**config.mk**
```make
export PLATFORM = asap7
export DESIGN_NAME = mips_bus_arbiter
export DESIGN_NICKNAME = d
export VERILOG_FILES = /design/src/rtl/mips_bus_arbiter.sv
export SDC_FILE = /design/constraint.sdc
export NUM_CORES = 1
export LEC_CHECK = 0
export ABC_AREA = 1
export BUFFER_PORTS_ARGS = -buffer_cell BUFx2_ASAP7_75t_R
export CORE_MARGIN = 1.5
export CORE_UTILIZATION = 50
export CORNER = BC
export DETAILED_ROUTE_END_ITERATION = 8
export PLACE_DENSITY = 0.82
export SYNTH_ARGS = -nofsm -noshare
export SYNTH_HDL_FRONTEND = slang
export SYNTH_SLANG_ARGS = --single-unit
export TNS_END_PERCENT = 50
```
**constraint.sdc**
```tcl
# times in ps, capacitances in fF
create_clock -name clk -period 220 [get_ports clk]
set_input_delay 22 -clock clk [delete_from_list [all_inputs] [get_ports clk]]
set_output_delay 22 -clock clk [all_outputs]
set_load 10 [all_outputs]
```
**src/rtl/mips_bus_arbiter.sv**
```systemverilog
// mips_bus_arbiter: round-robin arbiter between the fetch port (I) and the
// load/store port (D) onto a single Avalon-MM master. There is one transfer
// at a time, sequenced IDLE -> BUS -> RESP, and every output is registered.
// Optional feature: define ARB_TIMEOUT_EN to abort transfers stalled by
// waitrequest for TIMEOUT_CYCLES cycles. An aborted transfer returns
// 32'hDEAD_BEEF and sets the sticky timeout_err flag.
`timescale 1ns/1ps
module mips_bus_arbiter #(
    parameter logic [7:0] TIMEOUT_CYCLES = 8'd255
) (
  input  logic        clk,
  input  logic        reset,
  input  logic        i_req,
  input  logic [31:0] i_addr,
  output logic        i_ack,
  output logic [31:0] i_rdata,
  input  logic        d_req,
  input  logic        d_we,
  input  logic [31:0] d_addr,
  input  logic [31:0] d_wdata,
  input  logic [3:0]  d_be,
  output logic        d_ack,
  output logic [31:0] d_rdata,
  output logic [31:0] address,
  output logic [31:0] writedata,
  output logic [3:0]  byteenable,
  output logic        read,
  output logic        write,
  input  logic        waitrequest,
  input  logic [31:0] readdata,
  output logic        busy,
  output logic        timeout_err
);

  typedef enum logic [1:0] {ST_IDLE, ST_BUS, ST_RESP} state_t;

  state_t      state_q, state_d;
  logic        grant_d_q, grant_d_d;   // 1: current transfer belongs to port D
  logic        last_d_q, last_d_d;     // 1: most recent grant went to port D
  logic [31:0] address_q, address_d;
  logic [31:0] writedata_q, writedata_d;
  logic [3:0]  be_q, be_d;
  logic        read_q, read_d;
  logic        write_q, write_d;
  logic        i_ack_q, i_ack_d;
  logic        d_ack_q, d_ack_d;
  logic [31:0] i_rdata_q, i_rdata_d;
  logic [31:0] d_rdata_q, d_rdata_d;
  logic        busy_q, busy_d;
  logic        pick_d;
`ifdef ARB_TIMEOUT_EN
  logic [7:0]  cnt_q, cnt_d;           // consecutive waitrequest cycles in BUS
  logic        terr_q, terr_d;
`endif

  // Next-state and output-register logic for the IDLE/BUS/RESP sequencer
  always_comb begin
    state_d     = state_q;
    grant_d_d   = grant_d_q;
    last_d_d    = last_d_q;
    address_d   = address_q;
    writedata_d = writedata_q;
    be_d        = be_q;
    read_d      = read_q;
    write_d     = write_q;
    i_ack_d     = 1'b0;
    d_ack_d     = 1'b0;
    i_rdata_d   = i_rdata_q;
    d_rdata_d   = d_rdata_q;
    busy_d      = busy_q;
    pick_d      = 1'b0;
`ifdef ARB_TIMEOUT_EN
    cnt_d       = cnt_q;
    terr_d      = terr_q;
`endif
    case (state_q)
      ST_IDLE: begin
        if (i_req || d_req) begin
          // D wins when alone, or on a tie when I was granted last
          pick_d    = d_req && (!i_req || !last_d_q);
          grant_d_d = pick_d;
          last_d_d  = pick_d;
          busy_d    = 1'b1;
          state_d   = ST_BUS;
`ifdef ARB_TIMEOUT_EN
          cnt_d     = 8'd0;
`endif
          if (pick_d) begin
            address_d   = d_addr;
            writedata_d = d_wdata;
            be_d        = d_be;
            read_d      = !d_we;
            write_d     = d_we;
          end else begin
            address_d   = i_addr;
            writedata_d = 32'h0;
            be_d        = 4'b1111;
            read_d      = 1'b1;
            write_d     = 1'b0;
          end
        end
      end
      ST_BUS: begin
        if (!waitrequest) begin
          // Normal completion; also wins over a timeout in the same cycle
          read_d  = 1'b0;
          write_d = 1'b0;
          state_d = ST_RESP;
          if (grant_d_q) begin
            d_ack_d   = 1'b1;
            d_rdata_d = read_q ? readdata : 32'h0;
          end else begin
            i_ack_d   = 1'b1;
            i_rdata_d = readdata;
          end
        end
`ifdef ARB_TIMEOUT_EN
        else if (cnt_q + 8'd1 == TIMEOUT_CYCLES) begin
          read_d  = 1'b0;
          write_d = 1'b0;
          terr_d  = 1'b1;
          state_d = ST_RESP;
          if (grant_d_q) begin
            d_ack_d   = 1'b1;
            d_rdata_d = 32'hDEAD_BEEF;
          end else begin
            i_ack_d   = 1'b1;
            i_rdata_d = 32'hDEAD_BEEF;
          end
        end else begin
          cnt_d = cnt_q + 8'd1;
        end
`endif
      end
      ST_RESP: begin
        busy_d  = 1'b0;
        state_d = ST_IDLE;
      end
      default: begin
        read_d  = 1'b0;
        write_d = 1'b0;
        busy_d  = 1'b0;
        state_d = ST_IDLE;
      end
    endcase
  end

  // State and output registers with synchronous reset
  always_ff @(posedge clk) begin
    if (reset) begin
      state_q     <= ST_IDLE;
      grant_d_q   <= 1'b0;
      last_d_q    <= 1'b0;
      address_q   <= 32'h0;
      writedata_q <= 32'h0;
      be_q        <= 4'b0000;
      read_q      <= 1'b0;
      write_q     <= 1'b0;
      i_ack_q     <= 1'b0;
      d_ack_q     <= 1'b0;
      i_rdata_q   <= 32'h0;
      d_rdata_q   <= 32'h0;
      busy_q      <= 1'b0;
`ifdef ARB_TIMEOUT_EN
      cnt_q       <= 8'd0;
      terr_q      <= 1'b0;
`endif
    end else begin
      state_q     <= state_d;
      grant_d_q   <= grant_d_d;
      last_d_q    <= last_d_d;
      address_q   <= address_d;
      writedata_q <= writedata_d;
      be_q        <= be_d;
      read_q      <= read_d;
      write_q     <= write_d;
      i_ack_q     <= i_ack_d;
      d_ack_q     <= d_ack_d;
      i_rdata_q   <= i_rdata_d;
      d_rdata_q   <= d_rdata_d;
      busy_q      <= busy_d;
`ifdef ARB_TIMEOUT_EN
      cnt_q       <= cnt_d;
      terr_q      <= terr_d;
`endif
    end
  end

  assign address    = address_q;
  assign writedata  = writedata_q;
  assign byteenable = be_q;
  assign read       = read_q;
  assign write      = write_q;
  assign i_ack      = i_ack_q;
  assign d_ack      = d_ack_q;
  assign i_rdata    = i_rdata_q;
  assign d_rdata    = d_rdata_q;
  assign busy       = busy_q;
`ifdef ARB_TIMEOUT_EN
  assign timeout_err = terr_q;
`else
  assign timeout_err = 1'b0;
`endif

endmodule

```
**asap7_excerpts/config.mk**
```make
# Some lines of asap7/config.mk
# A value set with ?= is a default, which the design's own settings replace.
export DONT_USE_CELLS          = *x1p*_ASAP7* *xp*_ASAP7*
export DONT_USE_CELLS          += SDF* ICG*
export PLACE_DENSITY ?= 0.60
export MIN_ROUTING_LAYER       ?= M2
export MIN_CLK_ROUTING_LAYER   ?= M4
export MAX_ROUTING_LAYER       ?= M7
```
**asap7_excerpts/tech.lef**
```lef
# Some lines of asap7/lef/asap7_tech_1x_201209.lef
LAYER M1
  TYPE ROUTING ;
  DIRECTION VERTICAL ;
  PITCH 0.036 ;
  WIDTH 0.018 ;
END M1
LAYER M2
  TYPE ROUTING ;
  DIRECTION HORIZONTAL ;
  WIDTH 0.018 ;
  PITCH 0.045 0.036 ;
END M2
LAYER M3
  TYPE ROUTING ;
  DIRECTION VERTICAL ;
  PITCH 0.036 ;
  WIDTH 0.018 ;
END M3
LAYER M4
  TYPE ROUTING ;
  DIRECTION HORIZONTAL ;
  PITCH 0.048 ;
  WIDTH 0.024 ;
END M4
LAYER M5
  TYPE ROUTING ;
  DIRECTION VERTICAL ;
  PITCH 0.048 ;
  WIDTH 0.024 ;
END M5
LAYER M6
  TYPE ROUTING ;
  DIRECTION HORIZONTAL ;
  PITCH 0.064 ;
  WIDTH 0.032 ;
END M6
LAYER M7
  TYPE ROUTING ;
  DIRECTION VERTICAL ;
  PITCH 0.064 ;
  WIDTH 0.032 ;
  TYPE ROUTING ;
  DIRECTION VERTICAL ;
END M7
# Some lines of asap7/lef/asap7sc7p5t_28_R_1x_220121a.lef
SITE asap7sc7p5t
  CLASS CORE ;
  SIZE 0.054 BY 0.270 ;
END asap7sc7p5t
```
**asap7_excerpts/setRC.tcl**
```tcl
# Some lines of asap7/setRC.tcl
# kohm/um and fF/um, for estimates until the routed wires are extracted.
set_layer_rc -layer M2 -resistance 4.62311E-02 -capacitance 1.84542E-01
set_layer_rc -layer M3 -resistance 3.63251E-02 -capacitance 1.53955E-01
set_layer_rc -layer M4 -resistance 2.03083E-02 -capacitance 1.89434E-01
set_layer_rc -layer M5 -resistance 1.93005E-02 -capacitance 1.71593E-01
set_layer_rc -layer M6 -resistance 1.18619E-02 -capacitance 1.76146E-01
set_layer_rc -layer M7 -resistance 1.25311E-02 -capacitance 1.47030E-01
set_wire_rc -signal -resistance 3.23151E-02 -capacitance 1.73323E-01
set_wire_rc -clock -resistance 5.13971E-02 -capacitance 1.44549E-01
```
**asap7_excerpts/cells.lib**
```liberty
/* Parts of the Liberty data used for synthesis and timing (excerpt, values as in the source).
   Cells: for some kinds of gate, the type with the most total area after synthesis (run 1). It also
   covers part of the worst setup path after layout (run 1). Some of that path's arcs have their
   delay table, with only the index points near the path's slews and loads. Of an arc's conditions,
   only those that set its delay on the path are kept. All files have the units and conditions of
   the first. Everything else is left out. */
/* asap7/lib/NLDM/asap7sc7p5t_AO_RVT_FF_nldm_211120.lib.gz */
library (asap7sc7p5t_AO_RVT_FF_nldm_211120) {
  delay_model : table_lookup;
  capacitive_load_unit (1,ff);
  leakage_power_unit : "1pW";
  time_unit : "1ps";
  voltage_unit : "1V";
  nom_temperature : 0;
  nom_voltage : 0.77;
  operating_conditions (PVT_0P77V_0C) {
    process : 1;
    temperature : 0;
    voltage : 0.77;
  }
  lu_table_template (delay_template_7x7_x1) {
    variable_1 : input_net_transition;
    variable_2 : total_output_net_capacitance;
  }
  cell (AOI21x1_ASAP7_75t_R) {
    area : 0.11664;
    leakage_power () {
      value : 80.7926;
    }
    pin (Y) {
      direction : output;
      function : "(!A1 * !B) + (!A2 * !B)";
      max_capacitance : 23.04;
      timing () {
        related_pin : "B";
        timing_sense : negative_unate;
        timing_type : combinational;
        when : "(A1 * !A2)";
        cell_fall (delay_template_7x7_x1) {
          index_1 ("20, 40");
          index_2 ("0.72, 1.44");
          values ( \
            "8.177, 10.2935", \
            "10.3678, 13.1575" \
          );
        }
      }
    }
    pin (A1) {
      direction : input;
      capacitance : 1.23979;
    }
    pin (A2) {
      direction : input;
      capacitance : 1.08977;
    }
    pin (B) {
      direction : input;
      capacitance : 1.24162;
    }
  }
}
/* asap7/lib/NLDM/asap7sc7p5t_INVBUF_RVT_FF_nldm_220122.lib.gz */
library (asap7sc7p5t_INVBUF_RVT_FF_nldm_211120) {
  lu_table_template (delay_template_7x7_x1) {
    variable_1 : input_net_transition;
    variable_2 : total_output_net_capacitance;
  }
  cell (BUFx3_ASAP7_75t_R) {
    area : 0.08748;
    pin (Y) {
      direction : output;
      function : "A";
      max_capacitance : 92.16;
      timing () {
        related_pin : "A";
        timing_sense : positive_unate;
        timing_type : combinational;
        cell_rise (delay_template_7x7_x1) {
          index_1 ("40, 80");
          index_2 ("11.52, 23.04, 46.08");
          values ( \
            "29.4169, 39.6587, 60.0748", \
            "34.2457, 44.549, 64.9698" \
          );
        }
      }
    }
    pin (A) {
      direction : input;
      capacitance : 0.693513;
    }
  }
  cell (INVx3_ASAP7_75t_R) {
    area : 0.0729;
    pin (Y) {
      direction : output;
      function : "!A";
      max_capacitance : 92.16;
      timing () {
        related_pin : "A";
        timing_sense : negative_unate;
        timing_type : combinational;
        cell_fall (delay_template_7x7_x1) {
          index_1 ("20, 40, 80");
          index_2 ("2.88, 5.76");
          values ( \
            "8.23703, 11.5694", \
            "10.3766, 14.8628", \
            "12.9761, 18.9832" \
          );
        }
      }
    }
    pin (A) {
      direction : input;
      capacitance : 1.95945;
    }
  }
}
/* asap7/lib/NLDM/asap7sc7p5t_OA_RVT_FF_nldm_211120.lib.gz */
library (asap7sc7p5t_OA_RVT_FF_nldm_211120) {
  cell (OAI21x1_ASAP7_75t_R) {
    area : 0.11664;
    leakage_power () {
      value : 91.5746;
    }
    pin (Y) {
      direction : output;
      function : "(!A1 * !A2) + (!B)";
      max_capacitance : 46.08;
    }
    pin (A1) {
      direction : input;
      capacitance : 1.23921;
    }
    pin (A2) {
      direction : input;
      capacitance : 1.07892;
    }
    pin (B) {
      direction : input;
      capacitance : 1.37889;
    }
  }
}
/* asap7/lib/NLDM/asap7sc7p5t_SIMPLE_RVT_FF_nldm_211120.lib.gz */
library (asap7sc7p5t_SIMPLE_RVT_FF_nldm_250407) {
  lu_table_template (delay_template_7x7) {
    variable_1 : input_net_transition;
    variable_2 : total_output_net_capacitance;
  }
  cell (NAND2x2_ASAP7_75t_R) {
    area : 0.1458;
    pin (Y) {
      direction : output;
      function : "(!A) + (!B)";
      max_capacitance : 92.16;
      timing () {
        related_pin : "B";
        timing_sense : negative_unate;
        timing_type : combinational;
        cell_rise (delay_template_7x7) {
          index_1 ("10, 20, 40");
          index_2 ("2.88, 5.76");
          values ( \
            "10.0419, 14.0515", \
            "12.9648, 17.418", \
            "17.103, 22.9483" \
          );
        }
      }
    }
    pin (A) {
      direction : input;
      capacitance : 2.09909;
    }
    pin (B) {
      direction : input;
      capacitance : 2.22176;
    }
  }
}
/* asap7/lib/NLDM/asap7sc7p5t_SEQ_RVT_FF_nldm_220123.lib */
library (asap7sc7p5t_SEQ_RVT_FF_nldm_220123) {
  cell (DFFHQNx1_ASAP7_75t_R) {
    area : 0.2916;
    leakage_power () {
      value : 150.698;
    }
    pin (QN) {
      direction : output;
      function : "IQN";
      max_capacitance : 46.08;
    }
    pin (CLK) {
      direction : input;
      capacitance : 0.52201;
    }
    pin (D) {
      direction : input;
      capacitance : 0.62135;
    }
    ff (IQN,IQNN) {
      clocked_on : "CLK";
      next_state : "!D";
    }
  }
}
```
; ---- After elaboration in Yosys (flattened, before gate mapping)
; Index checks and enable logic that the tools add are counted.
[totals]
regBits = 140
elab_cells = 52
inputBits = 138
output_inout_bits = 138
[classes]
bitwise = 4
reduce_logical = 14
n_mux = 18
eq_ne = 4
[op_table]
columns = op, n
row1 = $mux 32, 3
row2 = $reduce_and 3->1, 3
row3 = $mux 1, 8
row4 = $pmux 1 s3, 2
row5 = $reduce_and 2->1, 3
row6 = $mux 2, 2
row7 = $mux 4, 1
row8 = $ne 2x2->1 const B, 2
row9 = $not 1->1, 4
row10 = $pmux 2 s2, 1
row11 = $logic_not 1->1, 3
row12 = $reduce_or 3->1, 1
row13 = $eq 2x1->1 const B, 1
row14 = $eq 2x2->1 const B, 1
row15 = $logic_not 2->1, 1
row16 = $logic_or 1x1->1, 2
row17 = $pmux 1 s2, 1
row18 = $logic_and 1x1->1, 1

; ---- Logic depth before layout (Yosys ltp)
; Gate-level depths: netlist (run 1).
[depth]
ltp_word = 6
ltp_mapped = 7
ltp_nobuf = 5

; ---- Worst setup path before layout (run 1)
; Ideal clock, no wire load.
[synth_timing]
path_type = reg2reg
from = register state_q[0]
to = register writedata_q[1], in the netlist writedata[1]
n_path_buf = 2
synth_period_minus_slack_ps = 164.5
stages_incl_launch_ff = 8
setup_slack_ps = 55.5
t_arrival_ps = 150.6
setup_time_ps = 13.9
required_ps = 206.1
path_cell_list = DFFHQNx1 > NAND2x2 > INVx3 > NAND2x2 > BUFx6f > BUFx4f > NAND2x1 > AOI21x1
[synth_between]
elab_chain_len = 2
[synth_lines]
columns = element, line
row1 = from (decl), 37  ; state_t state_q, state_d;
row2 = from (signal assigned), 169  ; state_q <= state_d;
row3 = $logic_not 2->1, 76  ; case (state_q)
row4 = $reduce_and 2->1 (no source line), -
row5 = to (signal assigned), 173  ; writedata_q <= writedata_d;
row6 = to (decl), 41  ; logic [31:0] writedata_q, writedata_d;
; No other way between the ends.
; A chain may end at the register's enable or synchronous reset.

; ---- Worst setup path after layout (run 1)
[layout_timing]
from = register state_q[0]
to = register address_q[20], in the netlist address[20]
[layout_between]
elab_chain_len = 2
[layout_lines]
columns = element, line
row1 = $logic_not 2->1, 76
row2 = $reduce_and 2->1 (no source line), -
row3 = to (signal assigned), 172  ; address_q <= address_d;
row4 = to (decl), 40  ; logic [31:0] address_q, address_d;
; No other way between the ends.

; ---- Use of the excerpt's cells after synthesis (run 1)
[synth_cells_by_type]
columns = lib_cell, n, total_area_um2
row1 = DFFHQNx1, 140, 40.824
row2 = AOI21x1, 165, 19.246
row3 = OAI21x1, 69, 8.048
row4 = BUFx3, 12, 1.050
row5 = NAND2x2, 3, 0.437
row6 = INVx3, 1, 0.073
row7 = other types (16), 378, 29.466
row8 = all cells, 768, 99.144

; ---- Cell delays on the worst setup path of the routed design (run 1)
; Extracted parasitics: loads include the wires, and delays are computed at the effective capacitance, not at the whole load.
[layout_path_start]
path_type = reg2reg
launch_clock_arrival_ps = 61.2
[layout_arcs]
columns = lib_cell, pins, edge_in_out, input_wire_delay_ps, input_transition_ps, fanout, load_cap_fF, cell_delay_ps, t_out_ps
row1 = DFFHQNx1, CLK to QN, rise to fall, 0.0, 12.0, 3, 5.71, 52.1, 113.3
row2 = NAND2x2, B to Y, fall to rise, 0.3, 39.0, 2, 3.42, 17.9, 131.6
row3 = INVx3, A to Y, rise to fall, 0.2, 21.5, 2, 3.71, 9.2, 141.0
row4 = NAND2x2, A to Y, fall to rise, 0.4, 11.9, 13, 18.02, 29.1, 170.4
row5 = BUFx3, A to Y, rise to rise, 4.1, 65.4, 8, 13.17, 32.7, 207.3
row6 = AOI21x1, B to Y, rise to fall, 2.7, 33.1, 1, 1.11, 11.0, 221.0
row7 = BUFx2, A to Y, fall to fall, 0.1, 17.5, 1, 1.92, 18.0, 239.1
row8 = AOI21x1, A2 to Y, fall to rise, 0.4, 8.7, 1, 0.70, 8.4, 247.9
row9 = BUFx2, A to Y, rise to rise, 0.1, 13.2, 1, 1.27, 14.9, 262.8
[layout_capture]
t_arrival_ps = 263.1
required_ps = 273.9
setup_slack_ps = 10.8

==> impl_metrics.env, run 1 <==
export IMPL_hold_path_class="input port to flop"
export IMPL_grt_m2_usage_pct=21.7
export IMPL_hold_viol_final=0
export IMPL_cp_required_ps=274
export IMPL_clockBufferDepth=2
export IMPL_avgSynthCellArea_um2=0.129
export IMPL_finalCritPeriodShare_pct=95.1
export IMPL_drc=0
export IMPL_fin_cells=1511
export IMPL_arrival_ps=263
export IMPL_critPathCapture="address[20]"
export IMPL_path_buf_inv=4
export IMPL_synth_nets=906
export IMPL_syn_area_um2=99.1
export IMPL_synth_seq_area_share_pct=41.2
export IMPL_slowest_delay_ps=52
export IMPL_m4_usage_pct=5.81
export IMPL_wl_per_cell_um=2.15
export IMPL_end_kind="flop"
export IMPL_final_seq_area_um2=40.8
export IMPL_ys_ff_latch=140
export IMPL_dpl_hpwl_mm=1.80
export IMPL_grt_max_degree=69
export IMPL_dieArea_um2=292
export IMPL_nFillCells=707
export IMPL_status="finished clean"
export IMPL_cts_sink_count=140
export IMPL_vias=9570
export IMPL_die_h_um=17.1
export IMPL_htree_levels=4
export IMPL_clk_latency_ps=61
export IMPL_clk_pin_slew_ps=13
export IMPL_multi_input_area_um2=46.8
export IMPL_slew_violations=0
export IMPL_grt_usage_pct=11.9
export IMPL_drive_gt1_share_pct=50.2
export IMPL_io_buffer_count=274
export IMPL_core_um2=193
export IMPL_cts_setup_buffers=0
export IMPL_place_ws_ps=39.7
export IMPL_cts_root_buf="BUFx4"
export IMPL_critical_path_class="flop to flop"
export IMPL_io_pins=276
export IMPL_nets=1534
export IMPL_drtAntennaViolNets=0
export IMPL_fmax_mhz=4780
export IMPL_overflow=0
export IMPL_reg2reg_depth=8
export IMPL_drv_cap=0
export IMPL_power_mw=3.32
export IMPL_ir_drop_v=0.00794
export IMPL_start_util_pct=51.3
export IMPL_postPlaceCellArea_um2=120
export IMPL_critical_path_depth=8
export IMPL_syn_inst=768
export IMPL_cts_tree="done"
export IMPL_crit_chain="NAND2x2, INVx3, NAND2x2, BUFx3, AOI21x1, BUFx2, AOI21x1, BUFx2"
export IMPL_finalInstanceArea_um2=154
export IMPL_viasPerCell=6.33
export IMPL_finalCriticalPeriod_ps=209
export IMPL_die_w_um=17.1
export IMPL_whs_ps=1.31
export IMPL_startpoint_type="flop"
export IMPL_grt_pass1_vias=8685
export IMPL_rsz0062_at_grt="no"
export IMPL_fin_util_pct=79.6
export IMPL_setup_tns_ps=0
export IMPL_gr_max_usage_layer="M3"
export IMPL_syn_to_final_growth_pct=55.3
export IMPL_cts_buffers=17
export IMPL_worstMarginPinSlew_ps=147
export IMPL_rr_startpoint="state_q[0]"
export IMPL_diodes=0
export IMPL_detail_route_iter0_violations=97
export IMPL_gp_congestion=0.543
export IMPL_leakage_nw=88.9
export IMPL_slew_limit_headroom_pct=54.1
export IMPL_placed_cells=1115
export IMPL_timing_rr_end="address[20]"
export IMPL_fin_skew_ps=3.24
export IMPL_setup_ws_ps=10.8
export IMPL_ys_types=22
export IMPL_setup_viol=0
export IMPL_path_delay_family="buffers and inverters"
export IMPL_firstDrtPassIters=4
export IMPL_grt_pass1_wl_mm=4.36
export IMPL_ys_warnings_count=1
export IMPL_num_rows=51
export IMPL_m3_usage_pct=25.3
export IMPL_reg2reg_setup_slack_ps=11
export IMPL_worst_path_max_fanout=13
export IMPL_crit_start="state_q[0]"
export IMPL_powerDensity_nw_per_um2=21600
export IMPL_wirelength_mm=3.25
export IMPL_cp_slowest_cell="DFFHQNx1"
## cell families (layout without fill, tap and decap cells)
logic type | Yosys count | after routing | share of synthesized area (%)
AOI/OAI and AO/OA | 268 | 268 | 30.6
buffers and inverters | 203 | 844 | 11.7
DFF | 140 | 140 | 41.2
other | 1 | 1 | 0.0441
and+or+nand+nor | 156 | 156 | 16.5
## tightest hold or removal path: stages
cell	delay [ps]
BUFx2	11
BUFx2	13
NAND2x1	9
AOI21x1	7
BUFx2	13
## registers in the layout, summed over array words and instances (netlist names)
name,flops
i_rdata,32
read,1
busy,1
byteenable,4
d_rdata,32
state_q,2
d_ack,1
last_d_q,1
address,32
i_ack,1
write,1
writedata,32
## cells in the mapped netlist
| master | number | area share (%) |
|---|---|---|
| INVx1 | 143 | 6.3 |
| BUFx4f | 5 | 0.59 |
| NAND2x1 | 71 | 6.3 |
| BUFx6f | 7 | 1.0 |
| OAI22x1 | 1 | 0.15 |
| AOI21x1 | 165 | 19 |
| NAND3x1 | 34 | 5.5 |
| INVx2 | 3 | 0.18 |
| OA21x2 | 1 | 0.10 |
| INVx3 | 1 | 0.074 |
| NOR2x1 | 45 | 4.0 |
| AND2x2 | 1 | 0.088 |
| DFFHQNx1 | 140 | 41 |
| NAND2x2 | 3 | 0.44 |
| AO21x1 | 32 | 2.8 |
| BUFx3 | 12 | 1.1 |
| BUFx5 | 2 | 0.24 |
| TIELOx1 | 1 | 0.044 |
| OAI21x1 | 69 | 8.1 |
| NOR2x2 | 1 | 0.15 |
| BUFx2 | 30 | 2.2 |
| AND3x1 | 1 | 0.088 |
## final cells by class
cell class / count / area share [%]
tie cells: 1 / 0.0284
multi-input cells: 424 / 30.4
well taps: 102 / 1.93
inverters: 147 / 4.23
clock inverters: 9 / 0.881
repair buffers: 665 / 32.4
flip-flops and latches: 140 / 26.5
clock buffers: 23 / 3.68
## worst min-delay path by stage
stage / cells past startpoint / start / slack [ps] / to
floorplan: 2 / readdata[10] / 25 / i_rdata[10]
global placement: 1 / i_rdata[24] / 36 / i_rdata[24]
detailed placement: 1 / i_rdata[16] / 36 / i_rdata[16]
CTS: 3 / readdata[0] / -24 / i_rdata[0]
global route: 5 / d_wdata[3] / -0.06 / writedata[3]
finish: 5 / d_addr[0] / 1 / address[0]
## metal layers
metal  wire [um]  up-vias
M4           384      208
M2           963     4929
M1             -     3670
M5           208        2
M7             0        -
M6             0        0
M3          1700      761
## placed cells by master, fill, tap and decap left out, types with 2 or more instances in the layout
| cell type | n |
|---|---|
| AOI21x1 | 165 |
| NAND2x1 | 70 |
| BUFx24 | 5 |
| INVx6 | 4 |
| AO21x1 | 32 |
| NOR2x1 | 45 |
| INVx1 | 143 |
| BUFx3 | 11 |
| DFFHQNx1 | 140 |
| BUFx10 | 16 |
| BUFx6f | 16 |
| INVx2 | 2 |
| BUFx2 | 638 |
| NAND3x1 | 34 |
| NAND2x2 | 4 |
| INVx3 | 5 |
| OAI21x1 | 69 |
## what timing repair did
item / 4_1_cts / 5_1_grt
hold endpoints to repair: 136 / 76
gates resized for setup: 0 / 0
hold buffers: 230 / 134
## where the power goes
group,internal (mW),switching [mW],total (mW)
Combinational,0.362,0.635,0.997
Sequential,1.06,0.0347,1.10
Clock,0.773,0.456,1.23
(Power assumes the default switching activity.)
==> run 2: changes to the inputs <==
- GPL_TIMING_DRIVEN: unset -> 0
==> impl_metrics.env, run 2 (synthesized netlist as in run 1, its figures left out) <==
export IMPL_fin_util_pct=81.0
export IMPL_gp_congestion=0.553
export IMPL_detail_route_iter0_violations=120
export IMPL_die_w_um=17.1
export IMPL_worst_path_max_fanout=10
export IMPL_drv_cap=0
export IMPL_dpl_hpwl_mm=1.90
export IMPL_wirelength_mm=3.33
export IMPL_fin_skew_ps=2.99
export IMPL_status="finished clean"
export IMPL_io_pins=276
export IMPL_drc=0
export IMPL_layout_commonest_cell="BUFx2"
export IMPL_path_delay_family="buffers and inverters"
export IMPL_clk_latency_ps=61
export IMPL_hold_path_class="input port to flop"
export IMPL_critical_path_class="flop to output port"
export IMPL_wl_per_cell_um=2.16
export IMPL_wl_m4_um=439
export IMPL_grt_max_degree=17
export IMPL_nets=1565
export IMPL_whs_ps=1.59
export IMPL_diodes=0
export IMPL_hold_viol_final=0
export IMPL_start_util_pct=51.3
export IMPL_setup_ws_ps=9.51
export IMPL_slowest_delay_ps=34
export IMPL_cp_slowest_cell="DFFHQNx1"
export IMPL_startpoint_type="flop"
export IMPL_grt_pass1_wl_mm=4.41
export IMPL_grt_pass1_vias=8916
export IMPL_cp_required_ps=198
export IMPL_slew_violations=0
export IMPL_worstMarginPinSlew_ps=57.8
export IMPL_fmax_mhz=4750
export IMPL_setup_tns_ps=0
export IMPL_dieArea_um2=292
export IMPL_overflow=0
export IMPL_finalCritPeriodShare_pct=95.7
export IMPL_core_um2=193
export IMPL_end_kind="output port"
export IMPL_firstDrtPassIters=4
export IMPL_cts_tree="done"
export IMPL_placed_cells=1143
export IMPL_vias=9887
export IMPL_viasPerCell=6.41
export IMPL_grt_usage_pct=12.0
export IMPL_place_ws_ps=43.3
export IMPL_finalCriticalPeriod_ps=210
export IMPL_wl_m2_um=955
export IMPL_num_rows=51
export IMPL_cts_setup_buffers=0
export IMPL_fin_cells=1542
export IMPL_cts_sink_count=140
export IMPL_rsz0062_at_grt="no"
export IMPL_path_buf_inv=3
export IMPL_slew_limit_headroom_pct=82.0
export IMPL_clk_pin_slew_ps=13
export IMPL_crit_chain="INVx1, BUFx3, BUFx2"
export IMPL_io_buffer_count=273
export IMPL_powerDensity_nw_per_um2=22400
export IMPL_nFillCells=702
export IMPL_htree_levels=4
export IMPL_ir_drop_v=0.00906
export IMPL_arrival_ps=188
export IMPL_drive_gt1_share_pct=51.2
export IMPL_clockBufferDepth=2
export IMPL_mostFrequentLayoutCells="BUFx2, AOI21x1, INVx1"
export IMPL_syn_to_final_growth_pct=58.0
export IMPL_cts_root_buf="BUFx4"
export IMPL_m3WireLength_mm=1.71
export IMPL_setup_viol=0
export IMPL_cts_buffers=17
export IMPL_die_h_um=17.1
export IMPL_leakage_nw=91.1
export IMPL_drtAntennaViolNets=0
==> run 2: area by class of cell <==
type	count	area (um^2)	share of cell area (%)
plain buffers	56	5.09	3.25
clock buffers	29	7.28	4.65
clock inverters	3	0.554	0.354
inverters	147	6.50	4.15
multi-input cells	424	46.7	29.8
flip-flops and latches	140	40.8	26.1
well taps	102	2.97	1.90
tie cells	1	0.0437	0.0279
repair buffers	640	46.7	29.8
==> run 2: worst min-delay path, cell delays in order <==
cell,delay [ps]
BUFx2,11
BUFx2,12
BUFx2,14
AOI21x1,9
NOR2x1,8
==> run 2: what timing repair did <==
| action | in CTS | in global routing |
|---|---|---|
| gates resized for setup | 0 | 1 |
| hold buffers | 237 | 130 |
| endpoints found under the hold margin | 136 | 73 |
| setup endpoints to repair | 0 | 1 |
==> run 2: where the power goes <==
group	total, mW	switching (mW)	internal (mW)	leakage (nW)
registers	1.10	0.0344	1.06	22.8
logic	1.01	0.640	0.369	60.8
clock network	1.40	0.437	0.965	7.47
total	3.51	1.11	2.40	91.1
==> run 2: worst paths after layout <==
check	from	to	cells after the start	slack (ps)
setup / recovery	read	read	3	10
setup reg to reg	state_q[0]	address[23]	9	16
hold reg to reg	i_rdata[24]	i_rdata[24]	1	36
hold / removal	readdata[16]	d_rdata[16]	5	2
==> run 2: layer usage <==
metal / up-vias / GRT usage (%) / share of wire [%]
M1: 3732 / - / -
M2: 5098 / 21.9 / 29
M3: 839 / 24.5 / 51
M4: 218 / 6.74 / 13
M5: 0 / 5.67 / 6.8
M6: 0 / 0 / 0
M7: - / 0 / 0
==> run 2: through the flow <==
stage                     power [mW]  instance area, um^2
after floorplan                 1.73                 99.1
after global placement          1.92                  122
after detailed placement        1.92                  122
after CTS                       3.42                  147
after global routing            3.56                  157
final                           3.51                  157
==> run 3: changes to the inputs <==
- ABC_CLOCK_PERIOD_IN_PS: unset -> 220
- RECOVER_POWER: unset -> 100
==> impl_metrics.env, run 3 (synthesized netlist as in run 1, its figures left out) <==
export IMPL_status="finished clean"
export IMPL_startpoint_type="flop"
export IMPL_cts_buffers=17
export IMPL_grt_pass1_wl_mm=4.41
export IMPL_cp_required_ps=273
export IMPL_critical_path_class="flop to flop"
export IMPL_grt_pass1_vias=8916
export IMPL_clk_latency_ps=61
export IMPL_leakage_nw=90.1
export IMPL_slew_limit_headroom_pct=82.1
export IMPL_end_kind="flop"
export IMPL_slowest_delay_ps=50
export IMPL_io_buffer_count=273
export IMPL_start_util_pct=51.3
export IMPL_nets=1565
export IMPL_setup_viol=0
export IMPL_core_um2=193
export IMPL_cts_tree="done"
export IMPL_hold_viol_final=0
export IMPL_wl_per_cell_um=2.16
export IMPL_layout_commonest_cell="BUFx2"
export IMPL_clockBufferDepth=2
export IMPL_viasPerCell=6.39
export IMPL_mostFrequentLayoutCells="BUFx2, AOI21x1, INVx1"
export IMPL_dieArea_um2=292
export IMPL_pwr_share_comb_pct=28.6
export IMPL_slew_violations=0
export IMPL_worstMarginPinSlew_ps=57.4
export IMPL_crit_chain="NAND2x2, INVx3, NAND2x1, BUFx6f, BUFx3, AOI21x1, BUFx2, AOI21x1, BUFx2"
export IMPL_vias=9856
export IMPL_fin_skew_ps=3.44
export IMPL_wirelength_mm=3.33
export IMPL_setup_ws_ps=7.79
export IMPL_ir_drop_v=0.00902
export IMPL_finalInstanceArea_um2=156
export IMPL_swShare_pct=31.7
export IMPL_die_h_um=17.1
export IMPL_place_ws_ps=43.3
export IMPL_fmax_mhz=4710
export IMPL_syn_to_final_growth_pct=57.3
export IMPL_drv_cap=0
export IMPL_finalCritPeriodShare_pct=96.5
export IMPL_diodes=0
export IMPL_die_w_um=17.1
export IMPL_p_seq_share_pct=31.3
export IMPL_detail_route_iter0_violations=105
export IMPL_nFillCells=722
export IMPL_cp_slowest_cell="DFFHQNx1"
export IMPL_cts_setup_buffers=0
export IMPL_cts_sink_count=140
export IMPL_power_mw=3.50
export IMPL_arrival_ps=265
export IMPL_p_clk_share_pct=40.1
export IMPL_overflow=0
export IMPL_powerDensity_nw_per_um2=22400
export IMPL_num_rows=51
export IMPL_postPlaceCellArea_um2=122
export IMPL_worst_path_max_fanout=10
export IMPL_power_switching_mw=1.11
export IMPL_grt_max_degree=17
export IMPL_finalCriticalPeriod_ps=212
export IMPL_grt_usage_pct=12.0
export IMPL_drive_gt1_share_pct=51.0
export IMPL_io_pins=276
export IMPL_firstDrtPassIters=4
export IMPL_drc=0
export IMPL_setup_tns_ps=0
export IMPL_htree_levels=4
export IMPL_hold_path_class="input port to flop"
export IMPL_cts_root_buf="BUFx4"
export IMPL_p_int_mw=2.39
export IMPL_drtAntennaViolNets=0
export IMPL_gp_congestion=0.553
export IMPL_clk_pin_slew_ps=12
export IMPL_rsz0062_at_grt="no"
export IMPL_dpl_hpwl_mm=1.90
## run 3: cell count changes in the layout (fill, tap and decap cells not counted)
| cell | change |
|---|---|
| BUFx2 | +11 |
| BUFx3 | -4 |
| BUFx6f | -4 |
| BUFx4f | -3 |
| NAND2x1 | +2 |
| NAND2x2 | -2 |
| INVx1 | +1 |
| INVx2 | -1 |
| NOR2x1 | +1 |
| NOR2x2 | -1 |
## run 3: worst max-delay path: cells and delay by family (launching register included)
kind                   cells  cell delay (ps)
AOI/OAI and AO/OA          2               20
buffers and inverters      5               95
DFF                        1               50
and+or+nand+nor            2               34
## run 3: final timing paths
check,slack [ps],to,cells past startpoint,startpoint
setup reg to reg,8,address[3],9,state_q[0]
setup / recovery,8,address[3],9,state_q[0]
hold / removal,2,i_rdata[1],5,readdata[1]
hold reg to reg,36,i_rdata[24],1,i_rdata[24]
## run 3: per-layer routing
layer | wire (um) | track usage (%) | part of all wire (%) | up-vias
M1 | - | - | - | 3732
M2 | 967 | 21.9 | 29 | 5074
M3 | 1700 | 24.5 | 51 | 828
M4 | 429 | 6.74 | 13 | 222
M5 | 230 | 5.67 | 6.9 | 0
M6 | 0 | 0 | 0 | 0
M7 | 0 | 0 | 0 | -
## run 3: stage by stage
stage	util (%)	hold slack (ps)	instances
after global routing	80.7	0.227	1542
after global placement	63.1	35.9	1143
after floorplan	-	24.6	768
after CTS	76.1	-23.7	1412
after detailed placement	63.1	36.2	1143
final	80.7	1.51	1542
## run 3: cell type report
cell class | count | area, um^2 | share of cell area [%]
flip-flops and latches | 140 | 40.8 | 26.2
inverters | 147 | 6.49 | 4.16
clock inverters | 3 | 0.554 | 0.355
well taps | 102 | 2.97 | 1.91
multi-input cells | 424 | 46.5 | 29.8
tie cells | 1 | 0.0437 | 0.0280
repair buffers | 640 | 46.7 | 29.9
clock buffers | 29 | 7.28 | 4.67
plain buffers | 56 | 4.61 | 2.95
## run 3: timing repair
| action | CTS | global route |
|---|---|---|
| endpoints found under the setup margin | 0 | 1 |
| endpoints found under the hold margin | 136 | 73 |
| hold buffers | 237 | 130 |
| resized for setup | 0 | 1 |
## run 3: power groups by stage
stage	clock network [mW]	registers [mW]	logic (mW)
after floorplan	0	1.12	0.610
after global placement	0	1.12	0.798
after detailed placement	0	1.12	0.801
after CTS	1.40	1.09	0.928
after global routing	1.43	1.10	1.03
final	1.40	1.10	1.00
